Note: the PDK is modified. The flow below ran on ASAP7 with modified .lib files, in which the cells' delays, pin capacitances and power were randomly rescaled. The results are therefore not those of the original ASAP7. The other PDK files (.lef, .gds, wire RC) are unchanged.

==> config.mk <==
export PLATFORM = asap7
export DESIGN_NAME = trees_stream_ctrl
export DESIGN_NICKNAME = d
export VERILOG_FILES = /design/src/rtl/trees_pkg.sv /design/src/rtl/trees_feat_addr_gen.sv /design/src/rtl/trees_stream_ctrl.sv
export SDC_FILE = /design/constraint.sdc
export NUM_CORES = 1
export LEC_CHECK = 0
export ABC_AREA = 0
export BUFFER_PORTS_ARGS = -buffer_cell BUFx2_ASAP7_75t_R
export CAP_MARGIN = 5
export CORE_MARGIN = 2
export CORE_UTILIZATION = 49
export CORNER = WC
export DETAILED_ROUTE_END_ITERATION = 8
export HOLD_SLACK_MARGIN = 12.0
export PLACE_DENSITY = 0.79
export SLEW_MARGIN = 20
export SYNTH_ARGS = -nofsm -noshare
export SYNTH_HDL_FRONTEND = slang
export SYNTH_SLANG_ARGS = --single-unit
export WC_NLDM_LIB_FILES = /design/modified/asap7sc7p5t_AO_RVT_SS_nldm_211120.lib /design/modified/asap7sc7p5t_INVBUF_RVT_SS_nldm_220122.lib /design/modified/asap7sc7p5t_OA_RVT_SS_nldm_211120.lib /design/modified/asap7sc7p5t_SIMPLE_RVT_SS_nldm_211120.lib /design/modified/asap7sc7p5t_SEQ_RVT_SS_nldm_220123.lib
==> constraint.sdc <==
# times in ps, capacitances in fF
create_clock -name clk -period 2360 [get_ports clk]
set_input_delay 236 -clock clk [delete_from_list [all_inputs] [get_ports clk]]
set_output_delay 236 -clock clk [all_outputs]
set_load 5 [all_outputs]
==> src/rtl/trees_pkg.sv <==
// Types and constants shared by the tree inference engine and its batch stream controller.
package trees_pkg;

    typedef enum logic [2:0] {
        StIdle,
        StLoad,
        StStart,
        StRun,
        StSettle,
        StDrain
    } ctrl_state_t;

    localparam int unsigned N_FEATURE_DEF = 32;
    localparam int unsigned WPS           = N_FEATURE_DEF / 2;
    localparam int unsigned PRED_PER_WORD = 8;
    localparam int unsigned PRED_SHIFT    = $clog2(PRED_PER_WORD);

    function automatic int unsigned burst_len_w(input int unsigned max_burst);
        return $clog2(max_burst);
    endfunction

endpackage

==> src/rtl/trees_feat_addr_gen.sv <==
// Sample/word counter for feature ingest; flags the final beat of the batch.
module trees_feat_addr_gen #(
    parameter int unsigned WORDS     = 16,
    parameter int unsigned WORD_BITS = 4,
    parameter int unsigned LEN_W     = 13
) (
    input  logic                 i_clk,
    input  logic                 i_rst,
    input  logic                 i_clear,
    input  logic                 i_advance,
    input  logic [LEN_W-1:0]     i_burst_len,
    output logic [LEN_W-1:0]     o_sample,
    output logic [WORD_BITS-1:0] o_word,
    output logic                 o_last
);

    logic [LEN_W-1:0]     r_sample;
    logic [WORD_BITS-1:0] r_word;
    logic                 w_word_wrap;

    assign w_word_wrap = (r_word == WORD_BITS'(WORDS - 1));
    assign o_last      = w_word_wrap && (r_sample == i_burst_len - LEN_W'(1));
    assign o_sample    = r_sample;
    assign o_word      = r_word;

    always_ff @(posedge i_clk or posedge i_rst) begin
        if (i_rst) begin
            r_sample <= '0;
            r_word   <= '0;
        end else if (i_clear) begin
            r_sample <= '0;
            r_word   <= '0;
        end else if (i_advance) begin
            if (w_word_wrap) begin
                r_word   <= '0;
                r_sample <= r_sample + LEN_W'(1);
            end else begin
                r_word <= r_word + WORD_BITS'(1);
            end
        end
    end

endmodule

==> src/rtl/trees_stream_ctrl.sv <==
// Batch controller: loads features into the tree engine, starts it, then streams predictions out.
module trees_stream_ctrl
    import trees_pkg::*;
#(
    parameter int unsigned N_FEATURE = N_FEATURE_DEF,
    parameter int unsigned MAX_BURST = 5000,
    parameter int unsigned WPS_BITS  = $clog2(N_FEATURE / 2)
) (
    input  logic                                   clk,
    input  logic                                   rst,
    input  logic                                   cfg_valid,
    output logic                                   cfg_ready,
    input  logic [$clog2(MAX_BURST)-1:0]           cfg_burst_len,
    output logic                                   cfg_err,
    input  logic                                   in_valid,
    output logic                                   in_ready,
    input  logic [63:0]                            in_data,
    output logic                                   out_valid,
    input  logic                                   out_ready,
    output logic [63:0]                            out_data,
    output logic                                   out_last,
    output logic                                   busy,
    output logic                                   eng_load_features,
    output logic [$clog2(MAX_BURST*N_FEATURE)-1:0] eng_feature_addr,
    output logic [63:0]                            eng_features,
    output logic [$clog2(MAX_BURST)-1:0]           eng_burst_len,
    output logic                                   eng_start,
    input  logic                                   eng_done,
    output logic [$clog2(MAX_BURST)-1:0]           eng_prediction_addr,
    input  logic [63:0]                            eng_prediction
);

    localparam int unsigned LEN_W  = burst_len_w(MAX_BURST);
    localparam int unsigned ADDR_W = $clog2(MAX_BURST * N_FEATURE);
    localparam int unsigned NW_W   = LEN_W + 1;
    localparam int unsigned WORDS  = N_FEATURE / 2;

    ctrl_state_t r_state, w_state_next;

    logic [LEN_W-1:0]    r_len;
    logic [LEN_W-1:0]    r_pred_addr;
    logic [NW_W-1:0]     r_nw;
    logic                r_cfg_err;
    logic                r_load;
    logic                r_start;
    logic                r_out_valid;
    logic                r_out_last;
    logic [ADDR_W-1:0]   r_feat_addr;
    logic [63:0]         r_features;
    logic [63:0]         r_out_data;

    logic                w_cfg_ok;
    logic                w_cfg_take;
    logic                w_beat;
    logic                w_last_beat;
    logic                w_out_hs;
    logic                w_load_word;
    logic [NW_W-1:0]     w_nw;
    logic [LEN_W-1:0]    w_sample;
    logic [WPS_BITS-1:0] w_word;

    assign w_cfg_ok    = (cfg_burst_len != '0) && (NW_W'(cfg_burst_len) <= NW_W'(MAX_BURST));
    assign w_cfg_take  = (r_state == StIdle) && cfg_valid && w_cfg_ok;
    assign w_beat      = (r_state == StLoad) && in_valid;
    assign w_out_hs    = r_out_valid && out_ready;
    assign w_nw        = (NW_W'(r_len) + NW_W'(PRED_PER_WORD - 1)) >> PRED_SHIFT;
    // SETTLE fetches word 0; each non-final handshake fetches the next one.
    assign w_load_word = (r_state == StSettle) || ((r_state == StDrain) && w_out_hs && !r_out_last);

    trees_feat_addr_gen #(
        .WORDS     (WORDS),
        .WORD_BITS (WPS_BITS),
        .LEN_W     (LEN_W)
    ) u_addr_gen (
        .i_clk       (clk),
        .i_rst       (rst),
        .i_clear     (w_cfg_take),
        .i_advance   (w_beat),
        .i_burst_len (r_len),
        .o_sample    (w_sample),
        .o_word      (w_word),
        .o_last      (w_last_beat)
    );

    always_ff @(posedge clk or posedge rst) begin
        if (rst) begin
            r_state <= StIdle;
        end else begin
            r_state <= w_state_next;
        end
    end

    always_comb begin
        w_state_next = r_state;
        unique case (r_state)
            StIdle:   if (w_cfg_take) w_state_next = StLoad;
            StLoad:   if (w_beat && w_last_beat) w_state_next = StStart;
            StStart:  w_state_next = StRun;
            StRun:    if (eng_done) w_state_next = StSettle;
            StSettle: w_state_next = StDrain;
            StDrain:  if (w_out_hs && r_out_last) w_state_next = StIdle;
            default:  w_state_next = StIdle;
        endcase
    end

    always_ff @(posedge clk or posedge rst) begin
        if (rst) begin
            r_len       <= '0;
            r_pred_addr <= '0;
            r_nw        <= '0;
            r_cfg_err   <= 1'b0;
            r_load      <= 1'b0;
            r_start     <= 1'b0;
            r_out_valid <= 1'b0;
            r_out_last  <= 1'b0;
            r_feat_addr <= '0;
            r_features  <= '0;
            r_out_data  <= '0;
        end else begin
            r_cfg_err <= (r_state == StIdle) && cfg_valid && !w_cfg_ok;
            r_load    <= w_beat;
            r_start   <= (r_state == StStart);
            if (w_cfg_take) begin
                r_len <= cfg_burst_len;
            end
            if (w_beat) begin
                r_feat_addr <= ADDR_W'(w_sample) * ADDR_W'(WORDS) + ADDR_W'(w_word);
                r_features  <= in_data;
            end
            if ((r_state == StRun) && eng_done) begin
                r_pred_addr <= '0;
                r_nw        <= w_nw;
            end
            if (w_load_word) begin
                r_out_data  <= eng_prediction;
                r_out_valid <= 1'b1;
                r_out_last  <= ({1'b0, r_pred_addr} == r_nw - NW_W'(1));
                r_pred_addr <= r_pred_addr + LEN_W'(1);
            end else if (w_out_hs) begin
                r_out_valid <= 1'b0;
                r_out_last  <= 1'b0;
            end
        end
    end

    assign cfg_ready           = (r_state == StIdle) && !rst;
    assign in_ready            = (r_state == StLoad);
    assign busy                = (r_state != StIdle);
    assign cfg_err             = r_cfg_err;
    assign out_valid           = r_out_valid;
    assign out_data            = r_out_data;
    assign out_last            = r_out_last;
    assign eng_load_features   = r_load;
    assign eng_feature_addr    = r_feat_addr;
    assign eng_features        = r_features;
    assign eng_burst_len       = r_len;
    assign eng_start           = r_start;
    assign eng_prediction_addr = r_pred_addr;

endmodule

==> asap7_excerpts/config.mk <==
# Excerpt of asap7/config.mk
# The design's config.mk overrides what is set with ?=.
export DONT_USE_CELLS          = *x1p*_ASAP7* *xp*_ASAP7*
export DONT_USE_CELLS          += SDF* ICG*
export IO_PLACER_H             ?= M4
export IO_PLACER_V             ?= M5
export MIN_ROUTING_LAYER       ?= M2
export MIN_CLK_ROUTING_LAYER   ?= M4
export MAX_ROUTING_LAYER       ?= M7
==> asap7_excerpts/tech.lef <==
# Excerpt of asap7/lef/asap7_tech_1x_201209.lef
LAYER M1
  TYPE ROUTING ;
  DIRECTION VERTICAL ;
  PITCH 0.036 ;
  WIDTH 0.018 ;
END M1
LAYER M2
  TYPE ROUTING ;
  DIRECTION HORIZONTAL ;
  WIDTH 0.018 ;
  PITCH 0.045 0.036 ;
END M2
LAYER M3
  TYPE ROUTING ;
  DIRECTION VERTICAL ;
  PITCH 0.036 ;
  WIDTH 0.018 ;
END M3
LAYER M4
  TYPE ROUTING ;
  DIRECTION HORIZONTAL ;
  PITCH 0.048 ;
  WIDTH 0.024 ;
END M4
LAYER M5
  TYPE ROUTING ;
  DIRECTION VERTICAL ;
  PITCH 0.048 ;
  WIDTH 0.024 ;
END M5
LAYER M6
  TYPE ROUTING ;
  DIRECTION HORIZONTAL ;
  PITCH 0.064 ;
  WIDTH 0.032 ;
END M6
LAYER M7
  TYPE ROUTING ;
  DIRECTION VERTICAL ;
  PITCH 0.064 ;
  WIDTH 0.032 ;
  TYPE ROUTING ;
  DIRECTION VERTICAL ;
END M7
# Excerpt of asap7/lef/asap7sc7p5t_28_R_1x_220121a.lef
SITE asap7sc7p5t
  CLASS CORE ;
  SIZE 0.054 BY 0.270 ;
END asap7sc7p5t
==> asap7_excerpts/setRC.tcl <==
# Excerpt of asap7/setRC.tcl
# kohm/um and fF/um, for estimates until the routed wires are extracted.
set_layer_rc -layer M2 -resistance 4.62311E-02 -capacitance 1.84542E-01
set_layer_rc -layer M3 -resistance 3.63251E-02 -capacitance 1.53955E-01
set_layer_rc -layer M4 -resistance 2.03083E-02 -capacitance 1.89434E-01
set_layer_rc -layer M5 -resistance 1.93005E-02 -capacitance 1.71593E-01
set_layer_rc -layer M6 -resistance 1.18619E-02 -capacitance 1.76146E-01
set_layer_rc -layer M7 -resistance 1.25311E-02 -capacitance 1.47030E-01
set_wire_rc -signal -resistance 3.23151E-02 -capacitance 1.73323E-01
set_wire_rc -clock -resistance 5.13971E-02 -capacitance 1.44549E-01
==> asap7_excerpts/modified/cells.lib <==
/* modified .lib: these are not the original PDK's values */
/* Excerpt of the modified library that the flow read. Cells: for some kinds of gate, the type with
   the most instances after synthesis. It also covers part of the worst setup path after synthesis.
   Some of that path's arcs have their delay table, with only the index points near the path's slews
   and loads. Further tables are examples, with their first few index points only. All files have
   the units and conditions of the first. Everything else is left out. */
/* /design/modified/asap7sc7p5t_AO_RVT_SS_nldm_211120.lib (modified) */
library (asap7sc7p5t_AO_RVT_SS_nldm_211120) {
  delay_model : table_lookup;
  capacitive_load_unit (1,ff);
  leakage_power_unit : "1pW";
  time_unit : "1ps";
  voltage_unit : "1V";
  nom_voltage : 0.63;
  lu_table_template (delay_template_7x7_x1) {
    variable_1 : input_net_transition;
    variable_2 : total_output_net_capacitance;
  }
  cell (AO21x1_ASAP7_75t_R) {
    area : 0.08748;
    leakage_power () {
      value : 1579.61;
    }
    pin (Y) {
      direction : output;
      function : "(A1 * A2) + (B)";
      timing () {
        related_pin : "A1";
        timing_sense : positive_unate;
        timing_type : combinational;
        cell_rise (delay_template_7x7_x1) {
          index_1 ("5, 10, 20");
          index_2 ("0.72, 1.44");
          values ( \
            "30.663, 37.1879", \
            "32.2321, 38.7609", \
            "35.267, 41.7531" \
          );
        }
      }
    }
    pin (A1) {
      direction : input;
      capacitance : 0.40646;
    }
    pin (A2) {
      direction : input;
      capacitance : 0.417319;
    }
    pin (B) {
      direction : input;
      capacitance : 0.418021;
    }
  }
}
/* /design/modified/asap7sc7p5t_INVBUF_RVT_SS_nldm_220122.lib (modified) */
library (asap7sc7p5t_INVBUF_RVT_SS_nldm_211120) {
  lu_table_template (delay_template_7x7_x1) {
    variable_1 : input_net_transition;
    variable_2 : total_output_net_capacitance;
  }
  cell (BUFx2_ASAP7_75t_R) {
    area : 0.0729;
    leakage_power () {
      value : 2281.94;
    }
    pin (Y) {
      direction : output;
      function : "A";
      timing () {
        related_pin : "A";
        timing_sense : positive_unate;
        timing_type : combinational;
        cell_rise (delay_template_7x7_x1) {
          index_1 ("5, 10, 20");
          index_2 ("1.44, 2.88");
          values ( \
            "24.8952, 30.2989", \
            "26.8303, 32.2581", \
            "30.4949, 35.8738" \
          );
        }
      }
    }
    pin (A) {
      direction : input;
      capacitance : 0.440655;
    }
  }
  cell (INVx1_ASAP7_75t_R) {
    area : 0.04374;
    leakage_power () {
      value : 1414.32;
    }
    pin (Y) {
      direction : output;
      function : "!A";
      timing () {
        related_pin : "A";
        timing_sense : negative_unate;
        timing_type : combinational;
        cell_rise (delay_template_7x7_x1) {
          index_1 ("5, 10");
          index_2 ("11.52, 23.04, 46.08");
          values ( \
            "131.334, 253.5, 497.696", \
            "134.274, 256.422, 500.653" \
          );
        }
      }
    }
    pin (A) {
      direction : input;
      capacitance : 0.694519;
    }
  }
}
/* /design/modified/asap7sc7p5t_OA_RVT_SS_nldm_211120.lib (modified) */
library (asap7sc7p5t_OA_RVT_SS_nldm_211120) {
  lu_table_template (delay_template_7x7_x1) {
    variable_1 : input_net_transition;
    variable_2 : total_output_net_capacitance;
  }
  power_lut_template (power_template_7x7_x1) {
    variable_1 : input_transition_time;
    variable_2 : total_output_net_capacitance;
  }
  cell (OA21x2_ASAP7_75t_R) {
    area : 0.10206;
    leakage_power () {
      value : 2994.82;
    }
    pin (Y) {
      direction : output;
      function : "(A1 * B) + (A2 * B)";
      timing () {
        related_pin : "A1";
        timing_sense : positive_unate;
        timing_type : combinational;
        cell_rise (delay_template_7x7_x1) {
          index_1 ("5, 10");
          index_2 ("1.44, 2.88");
          values ( \
            "44.692, 53.2793", \
            "46.958, 55.5571" \
          );
        }
      }
      internal_power () {
        related_pin : "B";
        when : "(!A1 * A2)";
        rise_power (power_template_7x7_x1) {
          index_1 ("5, 10, 20");
          index_2 ("1.44, 2.88, 5.76");
          values ( \
            "0.17895, 0.186811, 0.194135", \
            "0.176446, 0.184031, 0.191481", \
            "0.172218, 0.179085, 0.186525" \
          );
        }
      }
    }
    pin (A1) {
      direction : input;
      capacitance : 0.528395;
    }
    pin (A2) {
      direction : input;
      capacitance : 0.559212;
    }
    pin (B) {
      direction : input;
      capacitance : 0.547556;
    }
  }
}
/* /design/modified/asap7sc7p5t_SIMPLE_RVT_SS_nldm_211120.lib (modified) */
library (asap7sc7p5t_SIMPLE_RVT_SS_nldm_211120) {
  lu_table_template (delay_template_7x7_x1) {
    variable_1 : input_net_transition;
    variable_2 : total_output_net_capacitance;
  }
  power_lut_template (power_template_7x7_x1) {
    variable_1 : input_transition_time;
    variable_2 : total_output_net_capacitance;
  }
  cell (AND2x2_ASAP7_75t_R) {
    area : 0.08748;
    pin (Y) {
      direction : output;
      function : "(A * B)";
      timing () {
        related_pin : "A";
        timing_sense : positive_unate;
        timing_type : combinational;
        cell_rise (delay_template_7x7_x1) {
          index_1 ("80, 160, 320");
          index_2 ("2.88, 5.76, 11.52");
          values ( \
            "73.4005, 88.1667, 115.733", \
            "89.2664, 104.369, 132.029", \
            "110.563, 126.367, 154.181" \
          );
        }
      }
    }
    pin (A) {
      direction : input;
      capacitance : 0.407221;
    }
    pin (B) {
      direction : input;
      capacitance : 0.446253;
    }
  }
  cell (AND3x1_ASAP7_75t_R) {
    area : 0.08748;
    leakage_power () {
      value : 2864.82;
    }
    pin (Y) {
      direction : output;
      function : "(A * B * C)";
    }
    pin (A) {
      direction : input;
      capacitance : 0.499288;
    }
    pin (B) {
      direction : input;
      capacitance : 0.465131;
    }
    pin (C) {
      direction : input;
      capacitance : 0.464412;
    }
  }
  cell (NAND2x1_ASAP7_75t_R) {
    area : 0.08748;
    leakage_power () {
      value : 1509.45;
    }
    pin (Y) {
      direction : output;
      function : "(!A) + (!B)";
      timing () {
        related_pin : "A";
        timing_sense : negative_unate;
        timing_type : combinational;
        cell_rise (delay_template_7x7_x1) {
          index_1 ("5, 10");
          index_2 ("0.72, 1.44");
          values ( \
            "19.927, 26.2456", \
            "22.1158, 28.4886" \
          );
        }
      }
    }
    pin (A) {
      direction : input;
      capacitance : 0.786164;
    }
    pin (B) {
      direction : input;
      capacitance : 0.785777;
    }
  }
  cell (NOR2x1_ASAP7_75t_R) {
    area : 0.08748;
    leakage_power () {
      value : 1798.86;
    }
    pin (Y) {
      direction : output;
      function : "(!A * !B)";
      timing () {
        related_pin : "A";
        timing_sense : negative_unate;
        timing_type : combinational;
        cell_rise (delay_template_7x7_x1) {
          index_1 ("5, 10, 20");
          index_2 ("0.72, 1.44, 2.88");
          values ( \
            "20.0804, 26.7765, 40.0226", \
            "22.4306, 29.1764, 42.477", \
            "26.4992, 33.2954, 46.6769" \
          );
        }
      }
    }
    pin (A) {
      direction : input;
      capacitance : 1.10944;
    }
    pin (B) {
      direction : input;
      capacitance : 1.12767;
    }
  }
  cell (OR2x2_ASAP7_75t_R) {
    area : 0.08748;
    leakage_power () {
      value : 3224.76;
    }
    pin (Y) {
      direction : output;
      function : "(A) + (B)";
      timing () {
        related_pin : "A";
        timing_sense : positive_unate;
        timing_type : combinational;
        cell_rise (delay_template_7x7_x1) {
          index_1 ("5, 10");
          index_2 ("1.44, 2.88");
          values ( \
            "28.36, 34.1287", \
            "30.4073, 36.1705" \
          );
        }
      }
      internal_power () {
        related_pin : "B";
        rise_power (power_template_7x7_x1) {
          index_1 ("5, 10, 20");
          index_2 ("1.44, 2.88, 5.76");
          values ( \
            "0.120918, 0.126481, 0.131264", \
            "0.119336, 0.124603, 0.12972", \
            "0.1155, 0.120337, 0.125292" \
          );
        }
      }
    }
    pin (A) {
      direction : input;
      capacitance : 0.56291;
    }
    pin (B) {
      direction : input;
      capacitance : 0.579317;
    }
  }
  cell (TIEHIx1_ASAP7_75t_R) {
    area : 0.04374;
    leakage_power () {
      value : 1.59121;
    }
    pin (H) {
      direction : output;
      function : "1";
    }
  }
  cell (XNOR2x2_ASAP7_75t_R) {
    area : 0.16038;
    leakage_power () {
      value : 3935.95;
    }
    pin (Y) {
      direction : output;
      function : "(A * B) + (!A * !B)";
      timing () {
        related_pin : "A";
        timing_sense : positive_unate;
        timing_type : combinational;
        when : "B";
        cell_rise (delay_template_7x7_x1) {
          index_1 ("5, 10, 20");
          index_2 ("1.44, 2.88, 5.76");
          values ( \
            "53.495, 63.3675, 80.4255", \
            "55.7151, 65.5911, 82.6507", \
            "60.0907, 69.9486, 87.0135" \
          );
        }
      }
    }
    pin (A) {
      direction : input;
      capacitance : 0.947301;
    }
    pin (B) {
      direction : input;
      capacitance : 0.901731;
    }
  }
}
/* /design/modified/asap7sc7p5t_SEQ_RVT_SS_nldm_220123.lib (modified) */
library (asap7sc7p5t_SEQ_RVT_SS_nldm_220123) {
  lu_table_template (delay_template_7x7) {
    variable_1 : input_net_transition;
    variable_2 : total_output_net_capacitance;
  }
  power_lut_template (passive_power_template_7x1) {
    variable_1 : input_transition_time;
  }
  cell (DFFASRHQNx1_ASAP7_75t_R) {
    area : 0.37908;
    leakage_power () {
      value : 5005.49;
    }
    pin (QN) {
      direction : output;
      function : "IQN";
      timing () {
        related_pin : "CLK";
        timing_sense : non_unate;
        timing_type : rising_edge;
        cell_rise (delay_template_7x7) {
          index_1 ("5, 10");
          index_2 ("0.72, 1.44");
          values ( \
            "84.4604, 93.5669", \
            "86.5235, 95.6464" \
          );
        }
      }
    }
    pin (CLK) {
      direction : input;
      capacitance : 0.429642;
      internal_power () {
        when : "(!D * !RESETN * !SETN * !QN)";
        rise_power (passive_power_template_7x1) {
          index_1 ("5, 10, 20");
          values ( \
            "0.252599, 0.250728, 0.247765" \
          );
        }
      }
    }
    pin (D) {
      direction : input;
      capacitance : 0.522533;
    }
    pin (RESETN) {
      direction : input;
      capacitance : 0.696985;
    }
    pin (SETN) {
      direction : input;
      capacitance : 1.01615;
    }
    ff (IQN,IQNN) {
      clear : "!SETN";
      clocked_on : "CLK";
      next_state : "!D";
      preset : "!RESETN";
    }
  }
}
# results with the modified .lib
Word-level counts from Yosys, hierarchy flattened
Cells that the tools add are included.
{"block": "op_classes", "n_addsub": 7, "n_mux": 16, "reduce_logical": 26, "n_eq_ne": 12, "magnitude_cmp": 1}
{"op": "two-way mux 13 bit", "count": 5}
{"op": "adder 13 x 1 -> 13 bit, second input constant", "count": 2}
{"op": "adder 17 x 4 -> 18 bit", "count": 1}
{"op": "case mux 3 bit (6 select lines)", "count": 1}
{"op": "adder 13 x 3 -> 14 bit, second input constant", "count": 1}
{"op": "equality test 13 x 14 -> 1 bit", "count": 1}
{"op": "equality test 13 bit", "count": 1}
{"op": "<= comparator 13 bit, second input constant", "count": 1}
{"op": "logical AND 1 bit", "count": 13}
{"op": "nonzero test 13 bit", "count": 1}
{"op": "subtractor 13 x 1 -> 13 bit, second input constant", "count": 1}
{"op": "two-way mux 3 bit", "count": 4}
{"op": "two-way mux 4 bit", "count": 3}
{"op": "subtractor 11 x 1 -> 12 bit, second input constant", "count": 1}
{"op": "nonzero test 2 bit", "count": 4}
{"op": "equality test 3 x 2 -> 1 bit, second input constant", "count": 2}
{"op": "equality test 3 bit, second input constant", "count": 2}
{"op": "!= test 2 x 1 -> 1 bit, second input constant", "count": 3}
{"op": "adder 4 x 1 -> 4 bit, second input constant", "count": 1}
{"op": "equality test 4 bit, second input constant", "count": 1}
{"op": "AND reduction 4 bit", "count": 1}
{"op": "equality test 3 x 1 -> 1 bit, second input constant", "count": 1}
{"op": "logical NOT 1 bit", "count": 3}
{"op": "logical NOT 3 bit", "count": 1}
{"op": "5 further kinds", "count": 7}
{"block": "word_totals", "inputBits": 147, "reg_bits": 208, "wordCells": 76, "output_inout_bits": 180}

Longest topological paths before layout
{"block": "logic_depth", "word_depth": 6, "ltp_mapped": 10, "ltp_nobuf": 7}

Hierarchy
From an unflattened synthesis, not the netlist that was laid out.
{"block": "unflattened", "hier_cells": 1096, "area_unflattened_um2": 154.679}
{"mod": "trees_stream_ctrl", "cells_per_inst": 942, "seq_area_each_um2": 72.025, "n_inst": 1, "area_per_inst_um2": 133.597}
{"mod": "trees_feat_addr_gen", "cells_per_inst": 154, "seq_area_each_um2": 6.444, "n_inst": 1, "area_per_inst_um2": 21.083}

Worst setup path after synthesis
OpenSTA, ideal clock, no wires.
{"block": "synth_path", "kind": "input to output", "startpoint": "in rst", "endpoint": "out cfg_ready", "slack_ps": -192.7, "t_arrival_ps": 2316.7, "cell_stages": 2, "n_path_buf": 0, "cell_sequence": "INVx1 -> AND2x2"}
{"block": "synth_between", "elab_chain_cells": 2}
{"item": "start: declaration", "line_no": "trees_stream_ctrl.sv:10", "rtl": "input logic rst,"}
{"item": "logical NOT 1 bit (no line)"}
{"item": "logical AND 1 bit", "line_no": "trees_stream_ctrl.sv:146", "rtl": "assign cfg_ready = (r_state == StIdle) && !rst;"}
{"item": "end: declaration", "line_no": "trees_stream_ctrl.sv:12", "rtl": "output logic cfg_ready,"}
Every way passes these cells.

Worst setup path in the final report
{"block": "layout_path", "startpoint": "reg r_state[2]", "endpoint": "reg r_features[51], in the netlist eng_features[51]"}
{"block": "layout_between", "elab_chain_cells": 2}
{"item": "start: declaration", "line_no": "trees_stream_ctrl.sv:38", "rtl": "ctrl_state_t r_state, w_state_next;"}
{"item": "start signal: assignment", "line_no": "trees_stream_ctrl.sv:87", "rtl": "r_state <= StIdle;"}
{"item": "start signal: assignment", "line_no": "trees_stream_ctrl.sv:89", "rtl": "r_state <= w_state_next;"}
{"item": "equality test 3 x 1 -> 1 bit", "line_no": "trees_stream_ctrl.sv:64", "rtl": "assign w_beat = (r_state == StLoad) && in_valid;"}
{"item": "logical AND 1 bit", "line_no": "trees_stream_ctrl.sv:64"}
{"item": "end signal: assignment", "line_no": "trees_stream_ctrl.sv:128", "rtl": "r_features <= in_data;"}
{"item": "end: declaration", "line_no": "trees_stream_ctrl.sv:49", "rtl": "logic [63:0] r_features;"}
Every way passes these cells.
A chain may end at the register's enable or synchronous reset.

Use of the excerpt's cells after synthesis
{"cell_type": "DFFASRHQNx1", "count": 207, "total_area_um2": 78.470}
{"cell_type": "INVx1", "count": 196, "total_area_um2": 8.573}
{"cell_type": "OA21x2", "count": 169, "total_area_um2": 17.248}
{"cell_type": "OR2x2", "count": 139, "total_area_um2": 12.160}
{"cell_type": "BUFx2", "count": 78, "total_area_um2": 5.686}
{"cell_type": "NAND2x1", "count": 47, "total_area_um2": 4.112}
{"cell_type": "AND3x1", "count": 35, "total_area_um2": 3.062}
{"cell_type": "AO21x1", "count": 29, "total_area_um2": 2.537}
{"cell_type": "XNOR2x2", "count": 24, "total_area_um2": 3.849}
{"cell_type": "AND2x2", "count": 15, "total_area_um2": 1.312}
{"cell_type": "NOR2x1", "count": 12, "total_area_um2": 1.050}
{"cell_type": "TIEHIx1", "count": 1, "total_area_um2": 0.044}
{"cell_type": "other types (30)", "count": 119, "total_area_um2": 13.866}
{"cell_type": "total", "count": 1071, "total_area_um2": 151.967}

Worst setup path after synthesis, arc by arc
OpenSTA, ideal clock, no wires.
{"block": "synth_launch", "kind": "input to output", "port_arrival_ps": 236.0}
{"cell_type": "INVx1", "pins": "A -> Y", "edges": "fall -> rise", "in_slew_ps": 0.0, "fanout": 208, "load_fF": 144.68, "cell_delay_ps": 1539.7, "out_arrival_ps": 1775.7}
{"cell_type": "AND2x2", "pins": "A -> Y", "edges": "rise -> rise", "in_slew_ps": 3392.0, "fanout": 1, "load_fF": 5.00, "cell_delay_ps": 541.0, "out_arrival_ps": 2316.7}
{"block": "synth_capture", "t_arrival_ps": 2316.7, "required_time_ps": 2124.0, "slack_ps": -192.7}

# results with the modified .lib
==> reports/qor.csv <==
stage,metric,value,unit
status,status,completed,
clock_network,cts repair resizes,0,
drt,vias,11100,
timing,min Tclk post-route,787,ps
worst_setup_path,Crit Path Max Fanout,52,
layout,Fillers,1595,
synth,Main synth FF type,DFFASRHQNx1,
clock_network,CTS Hold Buffers Added,0,
clock_network,Root Driver,BUFx4,
global_route,pin count of the biggest net entering global routing,88,
timing,Final Cycle Share,33.3,%
layout,antenna cells,0,
synth,cell accounting for the most synthesized area,DFFASRHQNx1,
timing,final setup vio count,0,
die,initial core utilization,50.1,%
synth,cell area after synthesis,152,µm²
synth,cell count after synthesis,1071,
hold_path,worst hold path type,register to register,
clock_network,CTS max path bufs,3,
worst_setup_path,Setup crit end kind,register,
global_route,first-pass GRT wire length,5.46,mm
worst_setup_path,"Largest stage delay, worst path",163,ps
synth,"Seq/Total Area, Yosys",51.6,%
worst_setup_path,crit path launch type,register,
synth,post-synthesis register bit count,207,
clock_network,total clock buffers created by CTS,29,
hold_path,WHS Path Cells,1,
synth,ys async rst share,100,%
worst_setup_path,cells along the critical path,"INVx2, OR3x1, INVx4, BUFx3, OA21x2",
worst_setup_path,CP Class,register to register,
timing,RSZ-0062 raised after global routing,false,
timing,Setup Skew,11.0,ps
drt,Avg WL per Cell,2.14,µm
layout,share of layout cells above drive strength 1,48.8,%
timing,Final Hold Vio Count,0,
synth,Area contributors post-synth,"DFFASRHQNx1 (52%), OA21x2 (11%), OR2x2 (8.0%), INVx1 (5.6%), BUFx2 (3.7%)",
layout,P&R area growth vs syn,26.1,%
drt,Iteration-0 DRC Markers,258,
synth,most frequent cell after synthesis,DFFASRHQNx1,
die,std cell rows,64,
clock_network,worst skew pair latency,143,ps
synth,Synth top area share,51.6,%
global_route,Global Route Usage Sum,9.00,%
timing,final setup TNS,0,ps
worst_setup_path,worst r2r path cells,5,
timing,Rel. slew slack,25.6,%
synth,most instantiated cells after synthesis,"DFFASRHQNx1 (207), INVx1 (196), OA21x2 (169)",
drt,drt drc,0,
placement,post-DP HPWL,2.80,mm
clock_network,postcts setup bufs,0,
layout,Final nets,1708,
pwr,PD cells,2720,nW/µm²
worst_setup_path,"Slowest-stage cell, CP",INVx4,
drt,Vias/cell,6.52,
drt,1st-pass router iterations,4,
die,Die Wd,21.6,µm
synth,YS warnings,1,
layout,Util after Layout,63.2,%
synth,Avg Inst Size Synth,0.142,µm²
synth,synth unique cells,42,
die,I/O Pins,327,
placement,Final GP Congestion,0.570,
placement,Placed Cells,1653,
timing,post-route setup slack,1573,ps
clock_network,clk sinks,207,
pwr,largest vdd supply drop,670,µV
worst_setup_path,CP required,2464,ps
timing,slew at the pin with the worst max-slew slack,238,ps
global_route,number of global-route vias before repair,10100,
clock_network,Worst-path clk slew,24,ps
clock_network,# H-tree levels,1,
die,core area,303,µm²
clock_network,CTS tree,done,
run,maxcap violations,0,
global_route,GRT overflow,0,
die,Die ar.,467,µm²
placement,"worst slack, placed",1501,ps
timing,FMAX,1.27,GHz
drt,Routed Antenna Nets,0,
die,Die Y,21.6,µm
timing,fin. max-slew vios,0,
drt,total wire length,3.66,mm
placement,IO buf count,325,
worst_setup_path,CP arrival,891,ps
pwr,leakage,2580,nW
layout,Final Instance Count excl. Fillers,1711,
report_power, final:
part           internal (mW)  total [mW]  switching (mW)
Combinational          0.123       0.261           0.137
Sequential             0.165       0.192          0.0263
Clock                 0.0382      0.0676          0.0292
Total                  0.326       0.521           0.192
sequential cells by signal (all words and copies together), names as in the netlist:
register / count
eng_features: 64
u_addr_gen.o_sample: 13
cfg_err: 1
eng_prediction_addr: 13
r_state: 3
r_nw: 11
u_addr_gen.o_word: 4
out_last: 1
out_data: 64
out_valid: 1
eng_burst_len: 13
eng_start: 1
eng_feature_addr: 17
eng_load_features: 1
metrics by stage:
| step | area, µm² | power, mW | hold slack, ps |
|---|---|---|---|
| finish | 192 | 0.521 | 118 |
| global route | 192 | 0.538 | 122 |
| CTS | 190 | 0.522 | 116 |
| detailed placement | 183 | 0.454 | 115 |
| global placement | 183 | 0.452 | 114 |
| floorplan | 161 | 0.405 | 107 |
worst paths after layout:
kind / end / start / slack (ps)
max: eng_features[51] / r_state[2] / 1573
min: r_nw[7] / r_nw[7] / 118
max reg2reg: eng_features[51] / r_state[2] / 1573
min reg2reg: r_nw[7] / r_nw[7] / 118
max in group asynchronous: r_state[1] / rst / 1961
min in group asynchronous: out_data[45] / rst / 146
worst max-delay path, delay by kind of cell, from the launching register on:
| kind | cells | cell delay, ps |
|---|---|---|
| AOI/OAI and AO/OA | 1 | 100 |
| buffers and inverters | 3 | 367 |
| and+or+nand+nor | 1 | 121 |
| DFF | 1 | 134 |
metal layers:
layer  track usage [%]  vias to the layer above  wire [µm]
M7                   0                        -          0
M6                   0                        2          0
M5                4.52                        2        356
M4                3.69                      252        435
M3                17.2                      817       1650
M2                19.1                     5976       1220
M1                   -                     4099          -
cell families after synthesis:
| family | after synthesis | synth area share (%) |
|---|---|---|
| xor gates and xnor gates | 39 | 4.14 |
| DFF | 207 | 51.6 |
| buffers and inverters | 282 | 9.96 |
| other | 2 | 0.0576 |
| AOI/OAI and AO/OA | 235 | 15.9 |
| and+or+nand+nor | 306 | 18.3 |
final cells by class:
type	count	area (µm²)	share of cell area [%]
repair buffers	338	26.2	13.7
multi-input cells	580	58.3	30.4
well taps	128	3.73	1.95
clock inverters	6	0.394	0.205
inverters	197	8.78	4.58
clock buffers	47	6.69	3.49
flip-flops and latches	207	78.5	41.0
tie cells	208	9.10	4.75
layout by cell type, fill, tap and decap left out, types with 4 or more instances in the layout:
cell and n:
OR5x1 4, BUFx8 26, AO21x1 29, BUFx4f 12, OR4x1 10, XOR2x2 13
AND3x1 35, TIEHIx1 207, BUFx2 331, OA21x2 169, INVx1 194, XNOR2x2 24
AOI21x1 5, NAND2x1 47, OR2x2 139, OAI21x1 18, NOR2x1 12, OA211x2 7
AND2x2 15, INVx2 6, BUFx3 5, DFFASRHQNx1 207, AND4x1 7, OR3x1 24
Power figures use the tool's default switching activity.
